**config.mk**
```make
export PLATFORM = ihp-sg13g2
export DESIGN_NAME = wb_port_arbiter
export DESIGN_NICKNAME = d
export VERILOG_FILES = /design/src/rtl/wb_port_arbiter.sv
export SDC_FILE = /design/constraint.sdc
export NUM_CORES = 1
export LEC_CHECK = 0
export ABC_AREA = 1
export BUFFER_PORTS_ARGS = -buffer_cell sg13g2_buf_2
export CORE_MARGIN = 25
export CORE_UTILIZATION = 49
export DETAILED_ROUTE_END_ITERATION = 10
export MAX_ROUTING_LAYER = Metal4
export PLACE_DENSITY_LB_ADDON = 0.3
export SYNTH_ARGS = -nofsm -noshare
export SYNTH_HDL_FRONTEND = slang
export SYNTH_SLANG_ARGS = --single-unit
```
**constraint.sdc**
```tcl
create_clock -name clk -period 0.9 [get_ports clk]
set_input_delay 0.135 -clock clk [delete_from_list [all_inputs] [get_ports clk]]
set_output_delay 0.135 -clock clk [all_outputs]
set_load 0.01 [all_outputs]
```
**src/rtl/wb_port_arbiter.sv**
```systemverilog
// Register-file write-port arbiter.
// Shares the single RF write port between the in-order pipeline writeback
// and a queued multiply/divide unit (MDU) result stream. MDU results wait in
// a small circular FIFO and retire in idle writeback slots. A starvation
// counter forces a one-cycle pipeline stall when the head entry has waited
// too long. A pending-register mask is exported for decode hazard checks.
//
// Handshakes:
//   MDU side : a result transfers on any cycle where mdu_valid && mdu_ready.
//              mdu_ready is a function of registered occupancy only, so a
//              pop in the same cycle never raises it.
//   WB side  : a pipeline write is taken on any cycle where wb_valid &&
//              !stall_wb; while stall_wb is high the pipeline holds wb_*.
//
// Arbitration state is visible through grant_sel (combinational) and the
// registered buffer occupancy / starvation counter.
module wb_port_arbiter #(
  parameter int DEPTH        = 2,
  parameter int STARVE_LIMIT = 4
) (
  input  logic                     clk,
  input  logic                     rst_n,
  input  logic                     wb_valid,
  input  logic [4:0]               wb_index,
  input  logic [15:0]              wb_data,
  output logic                     stall_wb,
  input  logic                     mdu_valid,
  input  logic [4:0]               mdu_index,
  input  logic [15:0]              mdu_data,
  output logic                     mdu_ready,
  output logic                     write_en_rf,
  output logic [4:0]               write_index_rf,
  output logic [15:0]              write_data_rf,
  output logic [31:0]              pending_mask,
  output logic [$clog2(DEPTH):0]   buf_count
);

  localparam int PW = $clog2(DEPTH);
  localparam int CW = PW + 1;
  localparam int SW = $clog2(STARVE_LIMIT + 1);

  localparam logic [CW-1:0] FULL_COUNT = CW'(DEPTH);
  localparam logic [SW-1:0] STARVE_MAX = SW'(STARVE_LIMIT);

  // Grant decision encoding, in priority order FORCE > PIPE > DRAIN > IDLE.
  localparam logic [1:0] GRANT_IDLE  = 2'd0;
  localparam logic [1:0] GRANT_PIPE  = 2'd1;
  localparam logic [1:0] GRANT_DRAIN = 2'd2;
  localparam logic [1:0] GRANT_FORCE = 2'd3;

  logic [4:0]       slot_index [DEPTH];
  logic [15:0]      slot_data  [DEPTH];
  logic [DEPTH-1:0] slot_valid;
  logic [PW-1:0]    rd_ptr;
  logic [PW-1:0]    wr_ptr;
  logic [CW-1:0]    count;
  logic [SW-1:0]    starve_cnt;

  logic [1:0]       grant_sel;
  logic             head_valid;
  logic             push;
  logic             pop;

  assign head_valid = (count != '0);
  assign mdu_ready  = (count != FULL_COUNT);
  assign push       = mdu_valid && mdu_ready;
  assign pop        = (grant_sel == GRANT_FORCE) || (grant_sel == GRANT_DRAIN);
  assign stall_wb   = (grant_sel == GRANT_FORCE) && wb_valid;
  assign buf_count  = count;

  // Pick exactly one writer (or none) for this cycle.
  always_comb begin
    grant_sel = GRANT_IDLE;
    if (head_valid && (starve_cnt == STARVE_MAX)) begin
      grant_sel = GRANT_FORCE;
    end else if (wb_valid) begin
      grant_sel = GRANT_PIPE;
    end else if (head_valid) begin
      grant_sel = GRANT_DRAIN;
    end
  end

  // Circular MDU result buffer; push and pop never target the same slot
  // because a push needs a non-full buffer and a pop a non-empty one.
  always_ff @(posedge clk or negedge rst_n) begin
    if (!rst_n) begin
      rd_ptr     <= '0;
      wr_ptr     <= '0;
      count      <= '0;
      slot_valid <= '0;
      for (int i = 0; i < DEPTH; i++) begin
        slot_index[i] <= '0;
        slot_data[i]  <= '0;
      end
    end else begin
      if (pop) begin
        slot_valid[rd_ptr] <= 1'b0;
        rd_ptr             <= rd_ptr + PW'(1);
      end
      if (push) begin
        slot_valid[wr_ptr] <= 1'b1;
        slot_index[wr_ptr] <= mdu_index;
        slot_data[wr_ptr]  <= mdu_data;
        wr_ptr             <= wr_ptr + PW'(1);
      end
      case ({push, pop})
        2'b10:   count <= count + CW'(1);
        2'b01:   count <= count - CW'(1);
        default: count <= count;
      endcase
    end
  end

  // Count cycles the head entry waits without being granted.
  always_ff @(posedge clk or negedge rst_n) begin
    if (!rst_n) begin
      starve_cnt <= '0;
    end else if (pop || !head_valid) begin
      starve_cnt <= '0;
    end else if (starve_cnt != STARVE_MAX) begin
      starve_cnt <= starve_cnt + SW'(1);
    end
  end

  // Register the winner onto the RF write port; index/data hold when idle.
  always_ff @(posedge clk or negedge rst_n) begin
    if (!rst_n) begin
      write_en_rf    <= 1'b0;
      write_index_rf <= '0;
      write_data_rf  <= '0;
    end else begin
      case (grant_sel)
        GRANT_PIPE: begin
          write_en_rf    <= 1'b1;
          write_index_rf <= wb_index;
          write_data_rf  <= wb_data;
        end
        GRANT_FORCE, GRANT_DRAIN: begin
          write_en_rf    <= 1'b1;
          write_index_rf <= slot_index[rd_ptr];
          write_data_rf  <= slot_data[rd_ptr];
        end
        default: begin
          write_en_rf <= 1'b0;
        end
      endcase
    end
  end

  // Destination registers of all buffered results; duplicates simply OR.
  always_comb begin
    pending_mask = '0;
    for (int i = 0; i < DEPTH; i++) begin
      if (slot_valid[i]) begin
        pending_mask[slot_index[i]] = 1'b1;
      end
    end
  end

endmodule

```
==> flow_summary.ini, run 1 <==
[layout]
antenna_cells = 0
final_area_mm2 = 0.01106
area_growth_pct = 54.46
fillers = 522
finish.utilization = 0.7865
multiInputGateArea_mm2 = 0.003320
final-seq-area_mm2 = 0.003605
layout.nets = 798
drive_gt1_frac = 0.4175

[synthesis]
syn_inst = 493
synth_area_mm2 = 0.007160
syn_nets = 539
ys_warn_count = 1
synth-seq-area-share = 0.4995
synthTopCellsByArea = dfrbpq_1 (50%), o21ai_1 (12%), nand2_1 (12%)
synth.distinct_cells = 22
synth_top_area_share = 0.4995
synth_top_area_cell = dfrbpq_1
ys_ff_latch = 73
avgSynthCellArea_um2 = 14.52

[die]
initial_core_util = 0.5092
die-area_mm2 = 0.02920
row_count = 31
fp.dieW_um = 170.9
core_area_mm2 = 0.01406
ios = 104
die_h_um = 170.9
taps = 0

[timing]
fmaxAchievable_mhz = 824.4
rsz0062_at_grt = true
hold_viol = 0
min_period_over_period = 1.348
finalSetupViolCount = 104
setup_ws_ps = -313.0
tightest_slew_ps = 199.7
period_needed_ps = 1213
maxSlewHeadroom = 0.9204
drv_fanout = 1
drv_slew = 0
skew_ps = 5.181

[drt]
ant_nets = 0
drt-total-wl_mm = 21.01
firstDrtPassIters = 5
drt_iter0_markers = 394
drcViolationCount = 0
viasPerCell = 6.065
avgRoutedWirePerCell_um = 27.50
routed-via-count = 4634

[setup_path]
end_kind = primary output
slowest_stage = dfrbpq_2
crit_type = flop to primary output
worstReg2RegEnd = write_data_rf[5]
r2r-start = starve_cnt[1]
crit_arrival_ps = 1080
required_ps = 760
r2r_slack_ps = -250
crit_chain = buf_8, nor3_2, nand2_1, o21ai_1, buf_2
crit_fanout = 4
worst_path_largest_cell_delay_ps = 210
rr_worst_depth = 9
cp-start-kind = flop
critPathBufInv = 2
cp.depth = 5
crit_family = simple AND/OR/NAND/NOR gates

[worst_hold_path]
hold_path_end = slot_index[5]
hp-class = input pin to flop
min_path_cells = 3
holdCritStartpoint = mdu_index[0]

[global_routing]
track_usage = 0.1261
gr-total-overflow = 0
first_global_vias = 4442
grt_first_pass_wirelength_mm = 30.05
grt_max_degree = 17
antenna_found_initial = 0

[clock_network]
worstSkewPairLatency_ps = 340
cts_tree = done
cts_max_level = 4
cts_sinks = 73
cts-root-buf = buf_4
clk_pin_slew_ps = 30
numCtsBuffers = 17
cts_buffer_depth = 2

[run_status]
violations = max-fanout violations, negative setup slack
status = finished with violations

[power_and_ir_drop]
p_per_area_mw_per_mm2 = 1525
ir_worst_vdd_uv = 37120
leakagePower_nw = 307.9

[placed_design]
detailed_place_hpwl_mm = 13.92
preCtsSetupSlack_ps = -129.6
routabilityCongestion = 0.6699
placed_area_mm2 = 0.008920
io_buffers = 103

[job]
maxCapViolCount = 0
==> tightest hold or removal path, delay by kind of cell <==
family                 cells  cell delay, ps
AOI/OAI and AO/OA          1              70
buffers and inverters      2             120
==> metal layers <==
| metal | global-route usage | share of wire | vias up | routed length, um |
|---|---|---|---|---|
| Metal1 | - | - | 2212 | - |
| Metal2 | 0.2420 | 0.52 | 2172 | 10890 |
| Metal3 | 0.1340 | 0.41 | 250 | 8514 |
| Metal4 | 0 | 0.076 | 0 | 1599 |
| Metal5 | - | 0 | - | 0 |
==> cell usage after synthesis <==
library cell  count
xor2_1            2
nor2_2            3
dfrbpq_1         73
nand2_1         119
nor3_2            9
buf_4             5
buf_16            1
nand2b_1          3
xnor2_1           3
nand2_2           4
buf_8             2
nor2_1           48
nor2b_1          16
nand4_1          22
inv_2             1
buf_1            15
nand3_1          14
buf_2             6
inv_1            39
nor3_1           11
o21ai_1          96
mux2_1            1
==> stage by stage <==
stage                     power, mW  hold slack (ps)  instances  TNS, ps
after floorplan               9.743            232.0        493   -690.7
after global placement        11.99            277.6        673    -2846
after detailed placement      12.19            281.5        673    -4855
after CTS                     15.81            11.16        747   -13940
after global routing          17.70            5.978        764   -24560
final                         16.87            19.36        764   -17780
==> cell families after synthesis <==
family,share of synthesized area
compound gates,0.1216
xor+xnor,0.01014
buf+inv,0.07653
flops,0.4995
mux,0.002534
simple gates,0.2897
==> sequential cells by signal, summed over array words and instances (netlist names) <==
register	count
slot_data	32
write_data_rf	16
slot_index	10
write_index_rf	5
starve_cnt	3
buf_count	2
slot_valid	2
rd_ptr	1
wr_ptr	1
write_en_rf	1
==> placed cells by master, fill, tap and decap left out, types with 6 or more instances in the layout <==
cell / instances
nand2_1: 76
buf_8: 54
buf_1: 71
nor3_2: 17
buf_2: 124
inv_4: 6
dfrbpq_1: 57
nand2_2: 47
nand4_1: 22
nand3_1: 14
nor2b_1: 10
dlygate4sd3_1: 18
nor2_2: 15
inv_1: 34
buf_4: 18
nor2_1: 36
dfrbpq_2: 16
o21ai_1: 96
nor2b_2: 6
inv_2: 7
buf_16: 8
==> power breakdown <==
group	internal (mW)	switching, mW
clock	1.45	0.944
sequential	6.55	0.770
combinational	3.65	3.50
total	11.6	5.22
==> worst max path at each step <==
stage | from | end
2_1_floorplan | buf_count[1] | write_data_rf[15]
3_3_place_gp | starve_cnt[1] | write_index_rf[2]
3_5_place_dp | starve_cnt[1] | write_index_rf[3]
4_1_cts | slot_index[6] | pending_mask[21]
5_1_grt | slot_index[9] | pending_mask[8]
6_report | slot_index[9] | pending_mask[8]
==> timing repair <==
action | in CTS | in global routing
endpoints found under the setup margin | 101 | 103
pin swaps | 37 | 44
resized for setup | 100 | 66
hold endpoints to repair | 34 | 0
setup buffers | 29 | 18
cloned | 0 | 0
hold buffers | 18 | 0
==> final cells by class <==
cell class                      count  area share
Timing Repair Buffer              269      0.3065
Sequential cell                    73      0.3260
Clock buffer                       24     0.04003
Inverter                           40     0.02379
Multi-Input combinational cell    351      0.3002
Clock inverter                      7    0.003445
Note: power is estimated with default switching activity, not from simulation.
==> run 2, diff against run 1 <==
- REMOVE_ABC_BUFFERS: not set -> 1
- clock period: 0.9 -> 1.1 ns (I/O delays scaled with it)
==> run 2 against run 1 <==
Compared with the run above:
- the flow still finishes with violations (max-fanout violations, negative setup slack)
- design area fell by 9.7%
- clock skew fell by 1.5 ps
- critical path depth did not move
- worst setup slack improved by 170 ps
- final cell count fell by 7.2%
- global-route usage fell by 1.1 points
- via count fell by 7.8%
- largest cell class unchanged
- largest power group unchanged
==> flow_summary.ini, run 2 (same netlist as run 1, synthesis figures left out) <==
[layout]
layout.nets = 750
finish.utilization = 0.7098
top_register = slot_data
fillers = 652
layout_commonest_cell = buf_2
final_area_mm2 = 0.009981
area_growth_pct = 39.41
antenna_cells = 0
reg_top3 = slot_data x32, write_data_rf x16, slot_index x10
multiInputGateArea_mm2 = 0.003270
final-seq-area_mm2 = 0.003605
final_cell_mix = buf_2 (126), o21ai_1 (96), nand2_1 (89)
largest_reg_flops = 32
drive_gt1_frac = 0.4006

[drt]
drt-metal2-wl_mm = 10.31
drcViolationCount = 0
firstDrtPassIters = 4
routed-via-count = 4274
wl_metal4_mm = 1.012
avgRoutedWirePerCell_um = 26.69
ant_nets = 0
drt-total-wl_mm = 18.92
wl_metal3_mm = 7.599
drt_iter0_markers = 256
viasPerCell = 6.028

[die]
core_area_mm2 = 0.01406
taps = 0
die-area_mm2 = 0.02920
row_count = 31
die_h_um = 170.9
fp.dieW_um = 170.9
ios = 104
initial_core_util = 0.5092

[timing]
drv_fanout = 1
setup_ws_ps = -146.5
hold_viol = 0
finalSetupViolCount = 48
maxSlewHeadroom = 0.9051
rsz0062_at_grt = true
drv_slew = 0
period_needed_ps = 1246
tightest_slew_ps = 238.0
min_period_over_period = 1.133
whs_ps = 18.29
setup_tns_ps = -4412
fmaxAchievable_mhz = 802.3
skew_ps = 3.729

[clock_network]
numCtsBuffers = 17
cts_buffer_depth = 2
cts_sinks = 73
cts_tree = done
worstSkewPairLatency_ps = 340
clk_pin_slew_ps = 30
cts-root-buf = buf_4
cts_max_level = 4

[setup_path]
crit_type = flop to primary output
slowest_stage = dfrbpq_2
cp-start-kind = flop
worst_path_largest_cell_delay_ps = 220
crit_arrival_ps = 1080
crit_fanout = 4
required_ps = 940
end_kind = primary output
crit_chain = buf_8, nor3_2, nand2_2, o21ai_1, buf_2
crit_family = simple AND/OR/NAND/NOR gates
critPathBufInv = 2

[power_and_ir_drop]
intPower_mw = 8.713
leakagePower_nw = 337.9
p_comb_frac = 0.385
clockPowerShare = 0.146
p_per_area_mw_per_mm2 = 1267
p_sw_mw = 3.928
power.total_mw = 12.64
p_sw_frac = 0.3107
p_seq_frac = 0.469
ir_worst_vdd_uv = 28770

[worst_hold_path]
hp-class = input pin to flop

[global_routing]
track_usage = 0.1150
grt_max_degree = 17
gr-total-overflow = 0
grt_first_pass_wirelength_mm = 27.27
antenna_found_initial = 0
first_global_vias = 4022

[placed_design]
placed_area_mm2 = 0.008370
detailed_place_hpwl_mm = 13.80
io_buffers = 103
routabilityCongestion = 0.7228

[run_status]
violations = max-fanout violations, negative setup slack
status = finished with violations

[job]
maxCapViolCount = 0
-- run 2: cell count changes in the layout (fill, tap and decap cells not counted), moves of 2 or more --
cell / before / now
inv_4: 6 / 8
buf_2: 124 / 126
inv_2: 7 / 5
buf_8: 54 / 41
nor2_2: 15 / 11
nand2_1: 76 / 89
buf_16: 8 / 1
nand2_2: 47 / 34
buf_4: 18 / 16
buf_1: 71 / 52
dlygate4sd3_1: 18 / 2
nor2_1: 36 / 40
-- run 2: worst reg2reg max path, delay by kind of cell, from the launching register on --
family          cells  stage delay (ps)
buf+inv             3              280
flops               1              190
compound gates      1               50
simple gates        7              540
-- run 2: through the flow --
stage | instances | setup WS, ps
floorplan | 464 | -430.4
global placement | 631 | 85.79
detailed placement | 631 | 12.35
CTS | 688 | -124.9
global route | 709 | -238.7
finish | 709 | -146.5
-- run 2: repair_timing --
action,CTS,global route
pin swaps,29,35
gates cloned,0,0
hold buffers,0,2
endpoints found under the hold margin,0,2
endpoints found under the setup margin,33,89
resized for setup,62,80
setup buffers,33,22
-- run 2: power by group through the flow --
stage | Combinational [mW] | Sequential (mW) | Clock (mW)
floorplan | 1.83 | 5.86 | 0
global placement | 3.46 | 5.83 | 0
detailed placement | 3.58 | 5.87 | 0
CTS | 4.20 | 5.88 | 1.86
global route | 5.30 | 6.03 | 1.97
finish | 4.86 | 5.93 | 1.85
-- run 2: layout make-up --
class                           instances  area share
Inverter                               40     0.02709
Timing Repair Buffer                  221      0.2410
Multi-Input combinational cell        351      0.3276
Clock inverter                          7    0.003817
Sequential cell                        73      0.3612
Clock buffer                           17     0.03927
-- run 2: final timing paths --
check	cells after the start	slack [ps]	from	endpoint
worst max-delay path	5	-150	slot_index[7]	pending_mask[19]
worst min-delay path	3	20	mdu_data[10]	slot_data[10]
worst max register to register	11	-70	starve_cnt[0]	write_data_rf[6]
worst min register to register	2	290	slot_data[10]	slot_data[10]
max in group asynchronous	3	670	rst_n	slot_data[13]
min in group asynchronous	1	90	rst_n	slot_valid[0]
-- run 2: routing by layer --
| metal | track usage | vias to the layer above | part of all wire |
|---|---|---|---|
| Metal5 | - | - | 0 |
| Metal1 | - | 2100 | - |
| Metal4 | 0.0006232 | 0 | 0.053 |
| Metal3 | 0.1198 | 201 | 0.40 |
| Metal2 | 0.2231 | 1973 | 0.54 |
